This run uses the IHP SG13G2 PDK with a modified .lib file. The gates' delay, capacitance and power values were changed, so the results differ from those of the original IHP SG13G2. The other PDK files (.lef, .gds, wire RC) are unchanged.

## config.mk

```make
export PLATFORM = ihp-sg13g2
export DESIGN_NAME = ahb_bus_decoder_mux
export DESIGN_NICKNAME = d
export VERILOG_FILES = /design/src/rtl/ahb_bus_decoder_mux.sv
export SDC_FILE = /design/constraint.sdc
export NUM_CORES = 1
export LEC_CHECK = 0
export BUFFER_PORTS_ARGS = -buffer_cell sg13g2_buf_2
export CAP_MARGIN = 10
export CORE_UTILIZATION = 35
export DETAILED_ROUTE_END_ITERATION = 10
export GPL_ROUTABILITY_DRIVEN = 0
export LIB_FILES = /design/modified/sg13g2_stdcell_typ_1p20V_25C.lib
export PLACE_DENSITY = 0.71
export SLEW_MARGIN = 20
export SYNTH_ARGS = -nofsm -noshare
export SYNTH_HDL_FRONTEND = slang
export SYNTH_SLANG_ARGS = --single-unit
```

## constraint.sdc

```tcl
create_clock -name HCLK -period 1.2 [get_ports HCLK]
set_input_delay 0 -clock HCLK [delete_from_list [all_inputs] [get_ports HCLK]]
set_output_delay 0 -clock HCLK [all_outputs]
set_load 0.01 [all_outputs]
```

## src/rtl/ahb_bus_decoder_mux.sv

```systemverilog
// AHB-Lite interconnect back end: one-hot address decode, data-phase response
// multiplexing, and a default slave that answers unmapped active transfers with ERROR.
module ahb_bus_decoder_mux #(
  parameter int SLV_NUM    = 4,
  parameter int ADDR_WIDTH = 32,
  parameter int DATA_WIDTH = 32,
  parameter logic [SLV_NUM*ADDR_WIDTH-1:0] SLV_BASE =
    {32'h1000_1000, 32'h1000_0000, 32'h0C00_0000, 32'h0200_0000},
  parameter logic [SLV_NUM*ADDR_WIDTH-1:0] SLV_MASK =
    {32'hFFFF_F000, 32'hFFFF_F000, 32'hFC00_0000, 32'hFFFF_0000}
) (
  input  logic                          HCLK,
  input  logic                          HRESET,
  input  logic [ADDR_WIDTH-1:0]         HADDR,
  input  logic [1:0]                    HTRANS,
  output logic [SLV_NUM-1:0]            HSEL,
  input  logic [SLV_NUM*DATA_WIDTH-1:0] HRDATA_S,
  input  logic [SLV_NUM-1:0]            HREADYOUT_S,
  input  logic [SLV_NUM-1:0]            HRESP_S,
  output logic [DATA_WIDTH-1:0]         HRDATA,
  output logic                          HREADY,
  output logic                          HRESP,
  output logic [7:0]                    err_cnt,
  output logic [ADDR_WIDTH-1:0]         err_addr
);

  typedef enum logic [1:0] {DS_IDLE, DS_ERR1, DS_ERR2} ds_state_t;

  logic [SLV_NUM-1:0]    match;
  logic                  dflt_sel;
  logic                  trans_act;
  logic                  ds_start;
  logic [SLV_NUM:0]      dsel;
  logic                  dtrans_act;
  ds_state_t             ds_state;
  ds_state_t             ds_state_nxt;
  logic [DATA_WIDTH-1:0] rdata_mux;
  logic                  ready_mux;
  logic                  resp_mux;
  logic                  ds_ready;
  logic                  ds_resp;

  function automatic logic [7:0] sat_inc8(input logic [7:0] v);
    return (v == 8'hFF) ? v : v + 8'd1;
  endfunction

  // Address phase: decode
  for (genvar i = 0; i < SLV_NUM; i++) begin : g_match
    assign match[i] = (HADDR & SLV_MASK[i*ADDR_WIDTH +: ADDR_WIDTH])
                      == SLV_BASE[i*ADDR_WIDTH +: ADDR_WIDTH];
  end

  // Keeping only the lowest set bit resolves overlapping ranges to the lowest index.
  assign HSEL      = match & (~match + SLV_NUM'(1));
  assign dflt_sel  = ~|match;
  assign trans_act = (HTRANS == 2'b10) || (HTRANS == 2'b11);
  assign ds_start  = HREADY && dflt_sel && trans_act;

  // Address -> data phase: owner register
  always_ff @(posedge HCLK or posedge HRESET) begin
    if (HRESET) begin
      dsel       <= {1'b1, {SLV_NUM{1'b0}}};
      dtrans_act <= 1'b0;
    end else if (HREADY) begin
      dsel       <= {dflt_sel, HSEL};
      dtrans_act <= HTRANS[1];
    end
  end

  always_ff @(posedge HCLK or posedge HRESET) begin
    if (HRESET) begin
      ds_state <= DS_IDLE;
    end else begin
      ds_state <= ds_state_nxt;
    end
  end

  always_comb begin
    ds_state_nxt = ds_state;
    case (ds_state)
      DS_IDLE: if (ds_start) ds_state_nxt = DS_ERR1;
      DS_ERR1: ds_state_nxt = DS_ERR2;
      DS_ERR2: ds_state_nxt = ds_start ? DS_ERR1 : DS_IDLE;
      default: ds_state_nxt = DS_IDLE;
    endcase
  end

  // The error states only ever hold an active default-slave data phase.
  always_comb begin
    ds_ready = 1'b1;
    ds_resp  = 1'b0;
    if (dtrans_act) begin
      ds_ready = (ds_state != DS_ERR1);
      ds_resp  = (ds_state != DS_IDLE);
    end
  end

  always_ff @(posedge HCLK or posedge HRESET) begin
    if (HRESET) begin
      err_cnt  <= '0;
      err_addr <= '0;
    end else if (ds_start) begin
      err_cnt  <= sat_inc8(err_cnt);
      err_addr <= HADDR;
    end
  end

  // Data phase: response mux
  always_comb begin
    rdata_mux = '0;
    ready_mux = 1'b0;
    resp_mux  = 1'b0;
    for (int i = 0; i < SLV_NUM; i++) begin
      if (dsel[i]) begin
        rdata_mux = rdata_mux | HRDATA_S[i*DATA_WIDTH +: DATA_WIDTH];
        ready_mux = ready_mux | HREADYOUT_S[i];
        resp_mux  = resp_mux | HRESP_S[i];
      end
    end
  end

  assign HRDATA = dsel[SLV_NUM] ? '0 : rdata_mux;
  assign HREADY = dsel[SLV_NUM] ? ds_ready : ready_mux;
  assign HRESP  = dsel[SLV_NUM] ? ds_resp : resp_mux;

endmodule
```

## ihp-sg13g2_excerpts/config.mk

```make
# From ihp-sg13g2/config.mk (excerpt)
# The design's config.mk overrides what is set with ?=.
export DONT_USE_CELLS += \
sg13g2_lgcp_1 \
sg13g2_sighold \
sg13g2_slgcp_1 \
sg13g2_dfrbp_2
export MIN_ROUTING_LAYER    ?= Metal2
export MAX_ROUTING_LAYER    ?= Metal5
```

## ihp-sg13g2_excerpts/tech.lef

```lef
# From ihp-sg13g2/lef/sg13g2_tech.lef (excerpt)
LAYER Metal2
  TYPE ROUTING ;
  DIRECTION VERTICAL ;
  PITCH 0.48 ;
  WIDTH 0.20 ;
END Metal2
LAYER Metal3
  TYPE ROUTING ;
  DIRECTION HORIZONTAL ;
  PITCH 0.42 ;
  WIDTH 0.20 ;
END Metal3
LAYER Metal4
  TYPE ROUTING ;
  DIRECTION VERTICAL ;
  PITCH 0.48 ;
  WIDTH 0.20 ;
END Metal4
LAYER Metal5
  TYPE ROUTING ;
  DIRECTION HORIZONTAL ;
  PITCH 0.42 ;
  WIDTH 0.20 ;
END Metal5
# From ihp-sg13g2/lef/sg13g2_stdcell.lef (excerpt)
SITE CoreSite
  CLASS CORE ;
  SIZE 0.48 BY 3.78 ;
END CoreSite
```

## ihp-sg13g2_excerpts/setRC.tcl

```tcl
# From ihp-sg13g2/setRC.tcl (excerpt)
# kohm/um and pF/um, for estimates until the routed wires are extracted.
set_layer_rc -layer Metal2 -resistance 2.53519E-03 -capacitance 1.69121E-04
set_layer_rc -layer Metal3 -resistance 1.54329E-03 -capacitance 1.82832E-04
set_layer_rc -layer Metal4 -resistance 6.31424E-04 -capacitance 1.66454E-04
set_layer_rc -layer Metal5 -resistance 6.84051E-04 -capacitance 8.57431E-05
set_wire_rc -signal -resistance 2.07259E-03 -capacitance 1.73072E-04
set_wire_rc -clock -resistance 2.48603E-03 -capacitance 1.44812E-04
```

## ihp-sg13g2_excerpts/modified/cells.lib

```liberty
/* Modified .lib (not the original IHP SG13G2 values) */
/* Excerpt of the modified library that the flow read. It holds, for a selection of cell families,
   the type with the most total area after synthesis of run 1. It also covers part of the worst
   setup path after layout of run 1. Some of that path's arcs have their delay table, with only the
   index points near the path's slews and loads. Where several tables fit an arc's edges, the
   slowest sets its delay; tables that set no delay on this path are left out. Further tables are
   examples, with their first few index points only. Everything else is left out. */
/* /design/modified/sg13g2_stdcell_typ_1p20V_25C.lib (modified) */
library (sg13g2_stdcell_typ_1p20V_25C) {
  delay_model : table_lookup;
  capacitive_load_unit (1,pf);
  leakage_power_unit : "1pW";
  time_unit : "1ns";
  voltage_unit : "1V";
  nom_voltage : 1.2;
  power_lut_template (POWER_7x7ds1) {
    variable_1 : input_transition_time;
    variable_2 : total_output_net_capacitance;
  }
  lu_table_template (TIMING_DELAY_7x7ds1) {
    variable_1 : input_net_transition;
    variable_2 : total_output_net_capacitance;
  }
  power_lut_template (passive_POWER_7x1ds1) {
    variable_1 : input_transition_time;
  }
  cell (sg13g2_a22oi_1) {
    area : 10.8486;
    cell_leakage_power : 204.132;
    pin (Y) {
      direction : "output";
      function : "!((A1*A2)+(B1*B2))";
      timing () {
        related_pin : "A1";
        timing_sense : negative_unate;
        timing_type : combinational;
        when : "(A2 * B1)";
        cell_fall (TIMING_DELAY_7x7ds1) {
          index_1 ("0.0186, 0.0966, 0.174");
          index_2 ("0.001, 0.0234");
          values ( \
            "0.0280279, 0.0879921", \
            "0.0479343, 0.114477", \
            "0.060774, 0.138045" \
          );
        }
      }
      internal_power () {
        related_pin : "B2";
        rise_power (POWER_7x7ds1) {
          index_1 ("0.0186, 0.0966, 0.174");
          index_2 ("0.001, 0.0234");
          values ( \
            "0.00202822, 0.00221974", \
            "0.00182066, 0.00204251", \
            "0.00186174, 0.0020273" \
          );
        }
      }
    }
    pin (A1) {
      direction : "input";
      capacitance : 0.00217253;
    }
    pin (A2) {
      direction : "input";
      capacitance : 0.00216698;
    }
    pin (B1) {
      direction : "input";
      capacitance : 0.00212651;
    }
    pin (B2) {
      direction : "input";
      capacitance : 0.00211077;
    }
  }
  cell (sg13g2_and4_1) {
    area : 14.5152;
    cell_leakage_power : 303.818;
    pin (X) {
      direction : "output";
      function : "(A*B*C*D)";
      timing () {
        related_pin : "A";
        timing_sense : positive_unate;
        timing_type : combinational;
        cell_rise (TIMING_DELAY_7x7ds1) {
          index_1 ("0.0186, 0.0966");
          index_2 ("0.001, 0.0234");
          values ( \
            "0.0694076, 0.119956", \
            "0.0877546, 0.138722" \
          );
        }
      }
    }
    pin (A) {
      direction : "input";
      capacitance : 0.00220389;
    }
    pin (B) {
      direction : "input";
      capacitance : 0.00232108;
    }
    pin (C) {
      direction : "input";
      capacitance : 0.00231681;
    }
    pin (D) {
      direction : "input";
      capacitance : 0.00232421;
    }
  }
  cell (sg13g2_buf_1) {
    area : 7.2576;
    cell_leakage_power : 231.666;
    pin (X) {
      direction : "output";
      function : "A";
      timing () {
        related_pin : "A";
        timing_sense : positive_unate;
        timing_type : combinational;
        cell_rise (TIMING_DELAY_7x7ds1) {
          index_1 ("0.0186, 0.0966, 0.174, 0.3294");
          index_2 ("0.001, 0.0234, 0.039, 0.0648");
          values ( \
            "0.0243534, 0.0565044, 0.0778566, 0.113101", \
            "0.0406574, 0.0731217, 0.0945087, 0.129698", \
            "0.0508561, 0.0836817, 0.105028, 0.140277", \
            "0.0651249, 0.099325, 0.120631, 0.155721" \
          );
        }
      }
    }
    pin (A) {
      direction : "input";
      capacitance : 0.00162964;
    }
  }
  cell (sg13g2_dfrbpq_1) {
    area : 48.9888;
    cell_leakage_power : 995.506;
    pin (Q) {
      direction : "output";
      function : "IQ";
      timing () {
        related_pin : "CLK";
        timing_sense : non_unate;
        timing_type : rising_edge;
        cell_rise (TIMING_DELAY_7x7ds1) {
          index_1 ("0.0186, 0.0966, 0.174");
          index_2 ("0.0234, 0.039");
          values ( \
            "0.121856, 0.14568", \
            "0.142836, 0.166724", \
            "0.156888, 0.180769" \
          );
        }
      }
    }
    pin (CLK) {
      direction : "input";
      capacitance : 0.00276968;
      internal_power () {
        rise_power (passive_POWER_7x1ds1) {
          index_1 ("0.0186, 0.0966, 0.174");
          values ( \
            "0.0114887, 0.0110869, 0.0111144" \
          );
        }
      }
    }
    pin (D) {
      direction : "input";
      capacitance : 0.00141962;
    }
    pin (RESET_B) {
      direction : "input";
      capacitance : 0.00508666;
    }
    ff (IQ,IQN) {
      clear : "RESET_B'";
      clocked_on : "CLK";
      next_state : "D";
    }
  }
  cell (sg13g2_inv_1) {
    area : 5.4432;
    cell_leakage_power : 128.527;
    pin (Y) {
      direction : "output";
      function : "!(A)";
      timing () {
        related_pin : "A";
        timing_sense : negative_unate;
        timing_type : combinational;
        cell_rise (TIMING_DELAY_7x7ds1) {
          index_1 ("0.0186, 0.0966, 0.174");
          index_2 ("0.001, 0.0234, 0.039");
          values ( \
            "0.0154235, 0.0636727, 0.0961028", \
            "0.0298751, 0.0955342, 0.129256", \
            "0.0370945, 0.120773, 0.158428" \
          );
        }
      }
    }
    pin (A) {
      direction : "input";
      capacitance : 0.00252336;
    }
  }
  cell (sg13g2_mux2_1) {
    area : 18.144;
    cell_leakage_power : 455.727;
    pin (X) {
      direction : "output";
      function : "(!S*A0)+(S*A1)";
      timing () {
        related_pin : "S";
        timing_sense : negative_unate;
        timing_type : combinational;
        when : "(A0 * !A1)";
        cell_fall (TIMING_DELAY_7x7ds1) {
          index_1 ("0.0186, 0.0966, 0.174");
          index_2 ("0.001, 0.0234, 0.039");
          values ( \
            "0.0817781, 0.120764, 0.142078", \
            "0.101475, 0.140418, 0.161805", \
            "0.114027, 0.1529, 0.174375" \
          );
        }
      }
      internal_power () {
        related_pin : "S";
        rise_power (POWER_7x7ds1) {
          index_1 ("0.0186, 0.0966, 0.174");
          index_2 ("0.001, 0.0234");
          values ( \
            "0.00635374, 0.00662016", \
            "0.0062898, 0.00654271", \
            "0.00626796, 0.00647131" \
          );
        }
      }
    }
    pin (A0) {
      direction : "input";
      capacitance : 0.00247469;
    }
    pin (A1) {
      direction : "input";
      capacitance : 0.0025673;
    }
    pin (S) {
      direction : "input";
      capacitance : 0.00449478;
    }
  }
  cell (sg13g2_nand2_1) {
    area : 7.2576;
    cell_leakage_power : 109.682;
    pin (Y) {
      direction : "output";
      function : "!(A*B)";
    }
    pin (A) {
      direction : "input";
      capacitance : 0.00239532;
    }
    pin (B) {
      direction : "input";
      capacitance : 0.00247184;
    }
  }
  cell (sg13g2_nand3_1) {
    area : 9.072;
    pin (Y) {
      direction : "output";
      function : "!(A*B*C)";
      timing () {
        related_pin : "B";
        timing_sense : negative_unate;
        timing_type : combinational;
        cell_rise (TIMING_DELAY_7x7ds1) {
          index_1 ("0.0186, 0.0966, 0.174");
          index_2 ("0.001, 0.0234");
          values ( \
            "0.0159501, 0.0502715", \
            "0.0308054, 0.0736684", \
            "0.0389504, 0.0925587" \
          );
        }
      }
    }
    pin (A) {
      direction : "input";
      capacitance : 0.00239021;
    }
    pin (B) {
      direction : "input";
      capacitance : 0.00249788;
    }
    pin (C) {
      direction : "input";
      capacitance : 0.00247271;
    }
  }
  cell (sg13g2_nor2_2) {
    area : 10.8864;
    pin (Y) {
      direction : "output";
      function : "!(A+B)";
      timing () {
        related_pin : "B";
        timing_sense : negative_unate;
        timing_type : combinational;
        cell_rise (TIMING_DELAY_7x7ds1) {
          index_1 ("0.0966, 0.174");
          index_2 ("0.039, 0.0648, 0.108");
          values ( \
            "0.154735, 0.219502, 0.327154", \
            "0.182686, 0.249236, 0.357214" \
          );
        }
      }
    }
    pin (A) {
      direction : "input";
      capacitance : 0.00591939;
    }
    pin (B) {
      direction : "input";
      capacitance : 0.00571641;
    }
  }
  cell (sg13g2_nor4_1) {
    area : 10.8864;
    cell_leakage_power : 257.385;
    pin (Y) {
      direction : "output";
      function : "!(A+B+C+D)";
    }
    pin (A) {
      direction : "input";
      capacitance : 0.00304648;
    }
    pin (B) {
      direction : "input";
      capacitance : 0.00306306;
    }
    pin (C) {
      direction : "input";
      capacitance : 0.00303178;
    }
    pin (D) {
      direction : "input";
      capacitance : 0.00288924;
    }
  }
  cell (sg13g2_o21ai_1) {
    area : 9.072;
    cell_leakage_power : 214.022;
    pin (Y) {
      direction : "output";
      function : "!((A1+A2)*B1)";
      timing () {
        related_pin : "A1";
        timing_sense : negative_unate;
        timing_type : combinational;
        cell_rise (TIMING_DELAY_7x7ds1) {
          index_1 ("0.0186, 0.0966");
          index_2 ("0.001, 0.0234");
          values ( \
            "0.0501311, 0.16772", \
            "0.0715112, 0.192024" \
          );
        }
      }
    }
    pin (A1) {
      direction : "input";
      capacitance : 0.00279839;
    }
    pin (A2) {
      direction : "input";
      capacitance : 0.0027727;
    }
    pin (B1) {
      direction : "input";
      capacitance : 0.00266399;
    }
  }
  cell (sg13g2_xor2_1) {
    area : 14.5152;
    cell_leakage_power : 325.278;
    pin (X) {
      direction : "output";
      function : "(A^B)";
      timing () {
        related_pin : "A";
        timing_sense : non_unate;
        timing_type : combinational;
        cell_rise (TIMING_DELAY_7x7ds1) {
          index_1 ("0.0186, 0.0966, 0.174");
          index_2 ("0.001, 0.0234");
          values ( \
            "0.0540281, 0.175414", \
            "0.0803524, 0.205866", \
            "0.096462, 0.2315" \
          );
        }
      }
    }
    pin (A) {
      direction : "input";
      capacitance : 0.00396424;
    }
    pin (B) {
      direction : "input";
      capacitance : 0.00354357;
    }
  }
}
```

Results with the modified .lib:
; ---- The excerpt's cells in the synthesized netlist of run 1
[synth_cell_usage]
columns = cell_type, count, total_area_um2
row1 = dfrbpq_1, 48, 2351.5
row2 = a22oi_1, 68, 737.7
row3 = mux2_1, 34, 616.9
row4 = buf_1, 20, 145.2
row5 = nor4_1, 7, 76.2
row6 = nand2_1, 7, 50.8
row7 = o21ai_1, 5, 45.4
row8 = inv_1, 8, 43.5
row9 = xor2_1, 3, 43.5
row10 = nand3_1, 4, 36.3
row11 = and4_1, 1, 14.5
row12 = nor2_2, 1, 10.9
row13 = types not in the excerpt (14), 65, 694.9
row14 = all cells, 271, 4867.3

; ---- Worst setup path after layout of run 1, arc by arc
; Extracted parasitics: loads include the wires, and delays are computed at the effective capacitance, not at the whole load.
[layout_path_start]
path_type = register to register
launch_clk_at_ns = 0.0940
[layout_path_arcs]
columns = cell_type, pins, edges, input_wire_delay_ns, in_slew_ns, fanout, load_pF, cell_delay_ns, out_arrival_ns
row1 = dfrbpq_1, CLK -> Q, rise -> rise, 0.0000, 0.0211, 8, 0.0322, 0.1356, 0.2297
row2 = a22oi_1, A1 -> Y, rise -> fall, 0.0006, 0.0748, 1, 0.0039, 0.0508, 0.2810
row3 = nand3_1, B -> Y, fall -> rise, 0.0000, 0.0362, 3, 0.0115, 0.0362, 0.3173
row4 = nand3_1, B -> Y, rise -> fall, 0.0002, 0.0354, 7, 0.0313, 0.1308, 0.4482
row5 = nor2_2, B -> Y, fall -> rise, 0.0003, 0.1466, 8, 0.0485, 0.1963, 0.6449
row6 = buf_1, A -> X, rise -> rise, 0.0009, 0.1892, 7, 0.0331, 0.0982, 0.7440
row7 = buf_1, A -> X, rise -> rise, 0.0005, 0.0692, 5, 0.0300, 0.0761, 0.8206
row8 = mux2_1, S -> X, rise -> fall, 0.0004, 0.0627, 1, 0.0044, 0.0988, 0.9197
[layout_path_end]
arrival_ns = 0.9198
required_ns = 1.2321
path_slack_ns = 0.3123

Results with the modified .lib:
==> parameters.txt, run 1 <==
Parameter                              Value

Status
  Outcome ... complete, no violations

STA
  Max-slew violation total from the final report ... 0
  Final setup viols ... 0
  Final Hold Violating Endpoints ... 0
  Tightest slew margin relative to the limit ... slightly above 90%
  Final critical delay including setup and external delays ... 887.7 ps
  Fin Setup TNS ... 0 ps
  Setup repair after global routing missed its margin ... false
  Final worst-path cycle share ... 73.98%
  Number of max-fanout violations in the final report ... 0
  Measured slew at the worst slew-check pin ... 189.2 ps
  Clock skew after layout ... roughly 1.3 ps
  Peak clock frequency supported by timing ... 1.127 GHz

Route
  Routed length per instance ... 29.91 um
  Metal4 Wirelength ... between 400 and 500 um
  Iteration-0 DRC Markers ... 135
  Total Wirelength ... roughly 16000 um
  WL Metal2 ... 7361 um
  Length of routed Metal3 wiring ... 8448 um
  Antenna Violating Nets Remaining ... 0
  Vias ... 3182
  DRC ... 0
  Number of vias per cell after detailed routing ... approximately 6
  Count of TritonRoute iterations in the first routing pass ... 4

Placed design
  Number of cells after detailed placement ... around 530
  Buffers on Ports ... 248
  HPWL Detailed ... around 14000 um

Critical path
  Delay of the slowest cell on the worst path ... approximately 200 ps
  Cell with the largest stage delay on the worst path ... sg13g2_nor2_2
  Worst-case reg-to-reg path depth ... 7
  Worst Setup End Kind ... register
  Kind of cell with the highest combined delay on the critical path ... simple AND/OR/NAND/NOR gates
  Worst endpoint required time ... between 1000 and 1500 ps
  CP Cell Sequence ... a22oi_1 -> nand3_1 -> nand3_1 -> nor2_2 -> buf_1 -> buf_1 -> mux2_1
  Path length in cells of the critical path ... 7
  Endpoint arrival time on the critical path ... a little over 900 ps
  Startpoint of the worst setup timing path ... dsel[2]
  Crit start category ... register
  Startpoint of the most critical register-to-register path ... dsel[2]
  Highest net fanout along the worst path ... 8
  Count of buffer and inverter cells on the critical path ... 2
  WS Path Type ... register to register

Power and ir drop
  Static Leakage ... between 0.8 and 0.9 uW
  Worst vdd ir ... 13.31 mV
  Total power divided by cell area ... 663.3 nW/um^2
  Total power draw ... 4877 uW

Final layout
  Number of inserted diodes ... 0
  Number of fill cells ... between 700 and 800
  Multi-input gate area ... ~2200 um^2
  Post-Layout Cell Count ... 545
  Final nets ... 719
  Area taken by flip-flops and latches ... between 2000 and 2500 um^2
  Proportion of layout cells with a drive suffix above 1 ... between 40 and 50%
  Synthesis-to-layout area growth ... 50.97%

Job
  Count of max-cap constraint violations ... 0

Die
  Die extent in y ... approximately 150 um
  Well Taps ... 0
  Number of primary I/O pins ... 250
  Die width ... 153.0 um
  Core Footprint ... 13340 um^2
  Die area ... ~23000 um^2
  Effective utilization at floorplan ... 36.52%
  Count of standard-cell rows ... 30

Clock tree
  Post-cts repair resize count ... 0
  Cell at the root of the clock tree ... sg13g2_buf_4
  Clock tree from TritonCTS ... done
  Count of hold-fix buffers inserted at cts ... 1
  Clock tree buffer depth ... 2
  Inserted Clock Buffers ... 9
  Clk Latency, worst-skew pair ... 90 ps
  H-tree depth ... 3
  Clock-pin slew reported for the worst setup and hold paths after clock tree synthesis ... 20 ps
  Number of post-CTS setup repair buffers ... 0
  Clk sinks ... 48

Yosys
  Cell types with the largest area share after synthesis ... sg13g2_dfrbpq_1, sg13g2_a22oi_1, sg13g2_mux2_1
  Library cell occupying the most area in the post-synthesis netlist ... sg13g2_dfrbpq_1
  Unique cell type count in the Yosys netlist ... 26
  Top-count cell post-synth ... sg13g2_a22oi_1
  Gate count of the mapped netlist ... between 200 and 300
  Share of synthesized area occupied by flip-flops and latches ... approximately half
  Fraction of synthesized cell area taken by the top area cell type ... 48.31%
  Yosys reg bits ... 48
  Flip-flop cell with the highest count after synthesis ... sg13g2_dfrbpq_1
  Mean instance size in the synthesized netlist ... approximately 18 um^2
  Synth top cells by count ... sg13g2_a22oi_1, sg13g2_dfrbpq_1, sg13g2_mux2_1, sg13g2_a21oi_1, sg13g2_buf_1
  Yosys warns ... 1
  Nets in the synthesized netlist ... 443
  Mapped cell area ... 4870 um^2

Global routing
  Via count of the first global-routing pass ... 3300
  Combined global-route utilization of all metal layers ... 8.939%
  Largest net degree at the start of global routing ... 9
  Global-route wire length before repair ... ~24000 um
  Antenna violations before repair ... 0
  GRT Residual Overflow ... 0

Hold path
  Kind of path behind the tightest hold check ... input port to register
  Cells on Worst Hold Path ... 2
  Hold path startpoint ... HADDR[3]
[cell families after synthesis]
family / Yosys count / share of synthesized area (%)
XOR/XNOR: 5 / 1.491
multiplexers: 37 / 13.90
AND/OR/NAND/NOR: 40 / 7.716
flip-flops: 48 / 48.31
buffers and inverters: 33 / 5.815
AO/OA/AOI/OAI: 108 / 22.76
[power by group]
| group | internal [uW] | switching (uW) |
|---|---|---|
| sequential | 3050 | 208 |
| clock | 164 | 307 |
| combinational | 539 | 604 |
| total | 3760 | 1120 |
[flip-flops by register name (all words and copies together), names as in the netlist]
| signal | cells |
|---|---|
| dsel | 5 |
| dtrans_act | 1 |
| ds_state | 2 |
| err_addr | 32 |
| err_cnt | 8 |
[final cells by class]
class	count	share of cell area, %
multi-input combinational	190	30.40
timing repair buffer	290	35.24
clock buffer	9	1.777
inverter	8	0.5923
sequential	48	31.98
[through the flow]
stage | setup WS (ps) | hold WS (ps) | utilization [%] | instance area, um^2
finish | 312.3 | 6.796 | 55.13 | 7352
global route | 213.3 | 0.7340 | 55.13 | 7352
CTS | 270.8 | 1.052 | 54.76 | 7303
detailed placement | 267.7 | 100.0 | 53.66 | 7156
global placement | 270.8 | 99.87 | 53.66 | 7156
floorplan | 511.8 | 38.38 | - | 4870
[metal layers]
layer | vias up | share of wire, % | track usage [%]
Metal1 | 1632 | - | -
Metal4 | 0 | 3.0 | 0
Metal2 | 1452 | 45 | 19.82
Metal3 | 98 | 52 | 16.27
Metal5 | - | 0 | 0
[final timing paths]
| kind | to | slack [ps] |
|---|---|---|
| hold / removal | err_addr[3] | 7 |
| min in group asynchronous | err_addr[0] | 40 |
| setup reg to reg | err_addr[13] | 310 |
| max in group asynchronous | err_addr[17] | 840 |
| setup / recovery | err_addr[13] | 310 |
| hold reg to reg | ds_state[1] | 140 |
[cells in the final DEF (no fill, tap or decap), types with 2 or more instances in the layout]
| cell | count |
|---|---|
| sg13g2_a21oi_1 | 33 |
| sg13g2_nand2b_1 | 2 |
| sg13g2_xnor2_1 | 2 |
| sg13g2_nand4_1 | 3 |
| sg13g2_a21o_1 | 2 |
| sg13g2_o21ai_1 | 5 |
| sg13g2_mux2_1 | 34 |
| sg13g2_nor2b_1 | 4 |
| sg13g2_dlygate4sd3_1 | 4 |
| sg13g2_dfrbpq_1 | 48 |
| sg13g2_nor3_1 | 7 |
| sg13g2_buf_1 | 38 |
| sg13g2_buf_2 | 248 |
| sg13g2_buf_4 | 9 |
| sg13g2_nor2_1 | 2 |
| sg13g2_nand3_1 | 4 |
| sg13g2_xor2_1 | 3 |
| sg13g2_nor4_1 | 7 |
| sg13g2_a22oi_1 | 68 |
| sg13g2_mux2_2 | 3 |
| sg13g2_inv_1 | 8 |
| sg13g2_nand2_1 | 7 |
No activity file was read; power rests on OpenSTA's default activity.
==> run 2, diff against run 1 <==
Clock period 1.2 ns to 0.9 ns, I/O delays scaled along.
Results with the modified .lib:
==> run 2 against run 1 <==
- worst hold slack better by 0.90 ps
- clock power is 37% higher
- setup slack worse by 240 ps
- register-to-register slack got worse by 170 ps
- sequential cell count unchanged
- combinational power rose by 39%
- die area unchanged
==> parameters.txt, run 2 (synthesis results as in run 1) <==
Parameter                              Value

Clock tree
  Clk sinks ... 48 (unchanged)
  Post-cts repair resize count ... 0 (unchanged)
  Clk Latency, worst-skew pair ... 100 ps (about the same)
  Inserted Clock Buffers ... 9 (unchanged)
  Clock tree from TritonCTS ... done
  H-tree depth ... 3 (unchanged)
  Clock-pin slew reported for the worst setup and hold paths after clock tree synthesis ... 20 ps (about the same)
  Clock tree buffer depth ... 2 (unchanged)
  Number of post-CTS setup repair buffers ... 0 (unchanged)
  Cell at the root of the clock tree ... sg13g2_buf_4

Critical path
  WS Path Type ... input port to register
  Highest net fanout along the worst path ... 8 (unchanged)
  Worst Setup End Kind ... register
  Endpoint arrival time on the critical path ... 860 ps (-60 ps)
  Worst endpoint required time ... 940 ps (-290 ps)
  Crit start category ... input port

Global routing
  Antenna violations before repair ... 0 (unchanged)
  Via count of the first global-routing pass ... 3355 (+1.7%)
  GRT Residual Overflow ... 0 (unchanged)
  Largest net degree at the start of global routing ... 9 (unchanged)
  Global-route wire length before repair ... 24490 um (+3.0%)
  Combined global-route utilization of all metal layers ... 9.375% (+0.44 points)

Final layout
  Synthesis-to-layout area growth ... 57.12%
  Leading cell types in the layout, fill and taps excluded ... sg13g2_buf_2, sg13g2_a22oi_1, sg13g2_dfrbpq_1
  Proportion of layout cells with a drive suffix above 1 ... 46.19% (-1.7 points)
  Largest registers ... err_addr: 32 flops, err_cnt: 8 flops, dsel: 5 flops
  Largest register FFs ... 32 (unchanged)
  Number of fill cells ... 730 (-0.82%)
  Number of inserted diodes ... 0 (unchanged)
  Biggest register ... err_addr
  Final nets ... 739 (+2.8%)
  Most common cell after layout, fill and taps aside ... sg13g2_buf_2
  Area taken by flip-flops and latches ... 2351 um^2 (unchanged)
  Multi-input gate area ... 2235 um^2 (unchanged)

Die
  Die area ... 23400 um^2 (unchanged)
  Effective utilization at floorplan ... 36.52% (unchanged)
  Well Taps ... 0 (unchanged)
  Number of primary I/O pins ... 250 (unchanged)
  Count of standard-cell rows ... 30 (unchanged)
  Die width ... 153.0 um (unchanged)
  Core Footprint ... 13340 um^2 (unchanged)
  Die extent in y ... 153.0 um (unchanged)

Route
  Routed length per instance ... 30.78 um (+2.9%)
  Count of TritonRoute iterations in the first routing pass ... 4 (unchanged)
  Antenna Violating Nets Remaining ... 0 (unchanged)
  DRC ... 0 (unchanged)
  Total Wirelength ... 17390 um (+6.7%)
  Iteration-0 DRC Markers ... 169 (+25%)
  Number of vias per cell after detailed routing ... 5.825 (-0.24%)
  Vias ... 3291 (+3.4%)

Job
  Count of max-cap constraint violations ... 0 (unchanged)

STA
  Clock skew after layout ... 2.042 ps (+0.7554 ps)
  Fin Setup TNS ... 0 ps (unchanged)
  Tightest slew margin relative to the limit ... 93.57% (+1.1 points)
  Final critical delay including setup and external delays ... 824.3 ps
  Number of max-fanout violations in the final report ... 0 (unchanged)
  Final worst-path cycle share ... around nine tenths
  Worst hold slack ... 7.692 ps (+0.8958 ps)
  Max-slew violation total from the final report ... 0 (unchanged)
  Setup repair after global routing missed its margin ... false
  Measured slew at the worst slew-check pin ... 161.1 ps (-28.09 ps)
  Final Hold Violating Endpoints ... 0 (unchanged)
  Final setup viols ... 0 (unchanged)
  Peak clock frequency supported by timing ... between 1 and 1.5 GHz

Hold path
  Kind of path behind the tightest hold check ... input port to register

Power and ir drop
  Worst vdd ir ... 13.93 mV (+4.6%)
  Total power draw ... 6591 uW (+35%)
  Total power divided by cell area ... 861.5 nW/um^2 (+30%)
  Static Leakage ... 0.8107 uW (-2.9%)

Placed design
  Buffers on Ports ... 248 (unchanged)
  HPWL Detailed ... 14430 um (+2.4%)

Status
  Outcome ... complete, no violations
[run 2: cell count changes in the layout (fill, tap and decap cells not counted)]
cell | before | now
sg13g2_dlygate4sd3_1 | 4 | 21
sg13g2_buf_1 | 38 | 41
[run 2: metal layers]
layer / vias up / track usage (%) / wire length [um]
Metal5: - / 0 / 10
Metal1: 1670 / - / -
Metal2: 1536 / 21.71 / 8225
Metal3: 81 / 16.28 / 8816
Metal4: 4 / 0.09745 / 338
[run 2: final timing paths]
kind / start / endpoint / slack [ps] / cells after the start
min: HADDR[13] / err_addr[13] / 8 / 2
min in group asynchronous: HRESET / err_addr[26] / 50 / 2
max in group asynchronous: HRESET / err_addr[17] / 610 / 4
min reg2reg: ds_state[1] / ds_state[1] / 150 / 1
max: HADDR[17] / err_addr[5] / 80 / 8
max reg2reg: dsel[4] / err_addr[5] / 140 / 6
[run 2: stage by stage]
stage	util, %	cells	setup slack (ps)	instance area, um^2
after floorplan	-	271	211.8	4870
after global placement	53.82	535	167.2	7178
after detailed placement	53.82	535	144.0	7178
after CTS	56.27	556	91.25	7504
after global routing	57.37	565	1.035	7651
final	57.37	565	75.69	7651
[run 2: timing repair]
| action | in CTS | in global routing |
|---|---|---|
| endpoints found under the hold margin | 12 | 9 |
| setup endpoints to repair | 0 | 0 |
| hold buffers | 12 | 9 |
[run 2: power breakdown]
part / switching (uW) / internal [uW]
registers: 287 / 4070
logic: 844 / 742
clock network: 427 / 218
total: 1560 / 5030
[run 2: final cells by class]
cell class                      instances  area share, %
Clock buffer                            9          1.707
Timing Repair Buffer                  310          37.78
Inverter                                8         0.5691
Sequential cell                        48          30.73
Multi-Input combinational cell        190          29.22
[run 2: critical path, stage by stage]
cell,delay (ps)
sg13g2_dlygate4sd3_1,180
sg13g2_buf_2,40
sg13g2_nor4_1,170
sg13g2_nand4_1,90
sg13g2_o21ai_1,110
sg13g2_nor2_2,90
sg13g2_buf_1,90
sg13g2_mux2_1,90
==> run 3, diff against run 2 <==
Settings changed: GPL_TIMING_DRIVEN set to 0.
Results with the modified .lib:
==> run 3 against run 2 <==
- setup slack better by 9.4 ps
- register-to-register slack worse by 40 ps
- via count is 0.64% higher
- sequential power hardly changed
- non-clock buffer count is 9 higher
- cell count is 1.6% higher
- clock-buffer cell count stayed put
- cell area is 0.83% higher
- sequential share of layout area is 0.25 points lower
- clock power is 2% lower
- critical endpoint is now err_addr[21]
- largest cell class unchanged
- highest routed layer is now Metal4
==> parameters.txt, run 3 (synthesis results as in run 1) <==
Parameter                              Value

Die
  Die width ... 153.0 um (unchanged)
  Number of primary I/O pins ... 250 (unchanged)
  Core Footprint ... 13340 um^2 (unchanged)
  Die area ... 23400 um^2 (unchanged)
  Well Taps ... 0 (unchanged)
  Die extent in y ... 153.0 um (unchanged)
  Effective utilization at floorplan ... 36.52% (unchanged)
  Count of standard-cell rows ... 30 (unchanged)

Critical path
  Highest net fanout along the worst path ... 8 (unchanged)
  Crit start category ... input port
  Cell with the largest stage delay on the worst path ... sg13g2_dlygate4sd3_1
  Worst Setup End Kind ... register
  Endpoint arrival time on the critical path ... 850 ps (about the same)
  Delay of the slowest cell on the worst path ... 170 ps (about the same)
  WS Path Type ... input port to register
  Worst endpoint required time ... 930 ps (about the same)
  CP Cell Sequence ... dlygate4sd3_1 -> buf_2 -> nor3_1 -> a21oi_1 -> o21ai_1 -> buf_4 -> buf_1 -> nor2_2 -> buf_2 -> buf_8 -> buf_1 -> mux2_1

STA
  Final Hold Violating Endpoints ... 0 (unchanged)
  Number of max-fanout violations in the final report ... 0 (unchanged)
  Tightest slew margin relative to the limit ... 93.24% (-0.33 points)
  Max-slew violation total from the final report ... 0 (unchanged)
  Clock skew after layout ... 2.038 ps (-0.003310 ps)
  Peak clock frequency supported by timing ... 1.227 GHz (+1.2%)
  Final setup viols ... 0 (unchanged)
  Final critical delay including setup and external delays ... 814.9 ps (-9.431 ps)
  Minimum setup slack in the final design ... 85.12 ps (+9.431 ps)
  Measured slew at the worst slew-check pin ... 169.4 ps (+8.254 ps)
  Fin Setup TNS ... 0 ps (unchanged)
  Setup repair after global routing missed its margin ... false
  Final worst-path cycle share ... 90.54% (-1.0 points)

Final layout
  Synthesis-to-layout area growth ... 58.42%
  Largest registers ... err_addr: 32 flops, err_cnt: 8 flops, dsel: 5 flops
  Most common cell after layout, fill and taps aside ... sg13g2_buf_2
  Leading cell types in the layout, fill and taps excluded ... sg13g2_buf_2, sg13g2_a22oi_1, sg13g2_buf_1
  Proportion of layout cells with a drive suffix above 1 ... 46.69% (+0.50 points)
  Biggest register ... err_addr
  Largest register FFs ... 32 (unchanged)
  Final nets ... 748 (+1.2%)
  Number of inserted diodes ... 0 (unchanged)

Clock tree
  Clock tree buffer depth ... 2 (unchanged)
  Clock-pin slew reported for the worst setup and hold paths after clock tree synthesis ... 20 ps (about the same)
  H-tree depth ... 3 (unchanged)
  Inserted Clock Buffers ... 9 (unchanged)
  Clock tree from TritonCTS ... done
  Clk Latency, worst-skew pair ... 100 ps (about the same)
  Clk sinks ... 48 (unchanged)
  Cell at the root of the clock tree ... sg13g2_buf_4

Status
  Outcome ... complete, no violations

Power and ir drop
  Static Leakage ... 0.7972 uW (-1.7%)
  Total power draw ... 6596 uW (about the same)
  Worst vdd ir ... 22.34 mV (+60%)
  Total power divided by cell area ... 854.9 nW/um^2 (-0.76%)

Route
  Number of vias per cell after detailed routing ... 5.770 (-0.94%)
  DRC ... 0 (unchanged)
  WL Metal2 ... 8062 um (-2.0%)
  Metal4 Wirelength ... 553 um (+64%)
  Length of routed Metal3 wiring ... 8830 um (+0.16%)
  Count of TritonRoute iterations in the first routing pass ... 5 (+1)
  Antenna Violating Nets Remaining ... 0 (unchanged)
  Iteration-0 DRC Markers ... 217 (+28%)
  Total Wirelength ... 17450 um (+0.32%)
  Routed length per instance ... 30.39 um (-1.3%)
  Vias ... 3312 (+0.64%)

Job
  Count of max-cap constraint violations ... 0 (unchanged)

Placed design
  HPWL Detailed ... 14890 um (+3.2%)
  Buffers on Ports ... 248 (unchanged)
  Setup slack at placement ... -48.99 ps (-193.0 ps)

Global routing
  Antenna violations before repair ... 0 (unchanged)
  Global-route wire length before repair ... 25570 um (+4.4%)
  Combined global-route utilization of all metal layers ... 9.718% (+0.34 points)
  Via count of the first global-routing pass ... 3493 (+4.1%)
  GRT Residual Overflow ... 0 (unchanged)
  Largest net degree at the start of global routing ... 9 (unchanged)

Hold path
  Kind of path behind the tightest hold check ... input port to register
run 3: worst max-delay path: cells and delay by family:
kind            cells  cell delay, ps
compound gates      2             130
buf+inv             7             480
mux                 1              90
simple gates        2             130
run 3: final timing paths:
check / start / to / slack (ps) / cells after the start
setup / recovery: HADDR[15] / err_addr[21] / 90 / 12
hold / removal: HADDR[25] / err_addr[25] / 8 / 2
setup reg to reg: dsel[2] / err_addr[21] / 100 / 11
hold reg to reg: ds_state[1] / ds_state[1] / 140 / 1
max in group asynchronous: HRESET / err_addr[11] / 530 / 5
min in group asynchronous: HRESET / err_cnt[6] / 90 / 3
run 3: report_power, final:
part	switching [uW]	internal, uW
clock	412	218
sequential	276	4070
combinational	842	774
run 3: cell type report:
cell class              instances  area (um^2)
plain buffers                  25        239.5
clock buffers                   9        130.6
fillers                       746         5621
inverters                       8        43.55
multi-input cells             190         2235
flip-flops and latches         48         2351
repair buffers                294         2714
run 3: what timing repair did:
action / 4_1_cts / 5_1_grt
setup buffers: 0 / 5
hold endpoints to repair: 5 / 9
hold buffers: 5 / 9
setup endpoints to repair: 0 / 24
resized for setup: 0 / 0
run 3: metrics by stage:
step                instances  hold slack [ps]  instance area, um^2  util (%)
floorplan                 271            38.38                 4870         -
global placement          519            100.3                 7120     53.39
detailed placement        546            101.8                 7316     54.86
CTS                       560           0.2092                 7528     56.45
global route              574           0.5455                 7715     57.85
finish                    574            7.704                 7715     57.85
run 3: metal layers:
metal | global-route usage, % | vias to the layer above | part of all wire, %
Metal1 | - | 1689 | -
Metal2 | 22.74 | 1517 | 46
Metal5 | 0 | - | 0
Metal4 | 0.01949 | 0 | 3.2
Metal3 | 16.76 | 106 | 51
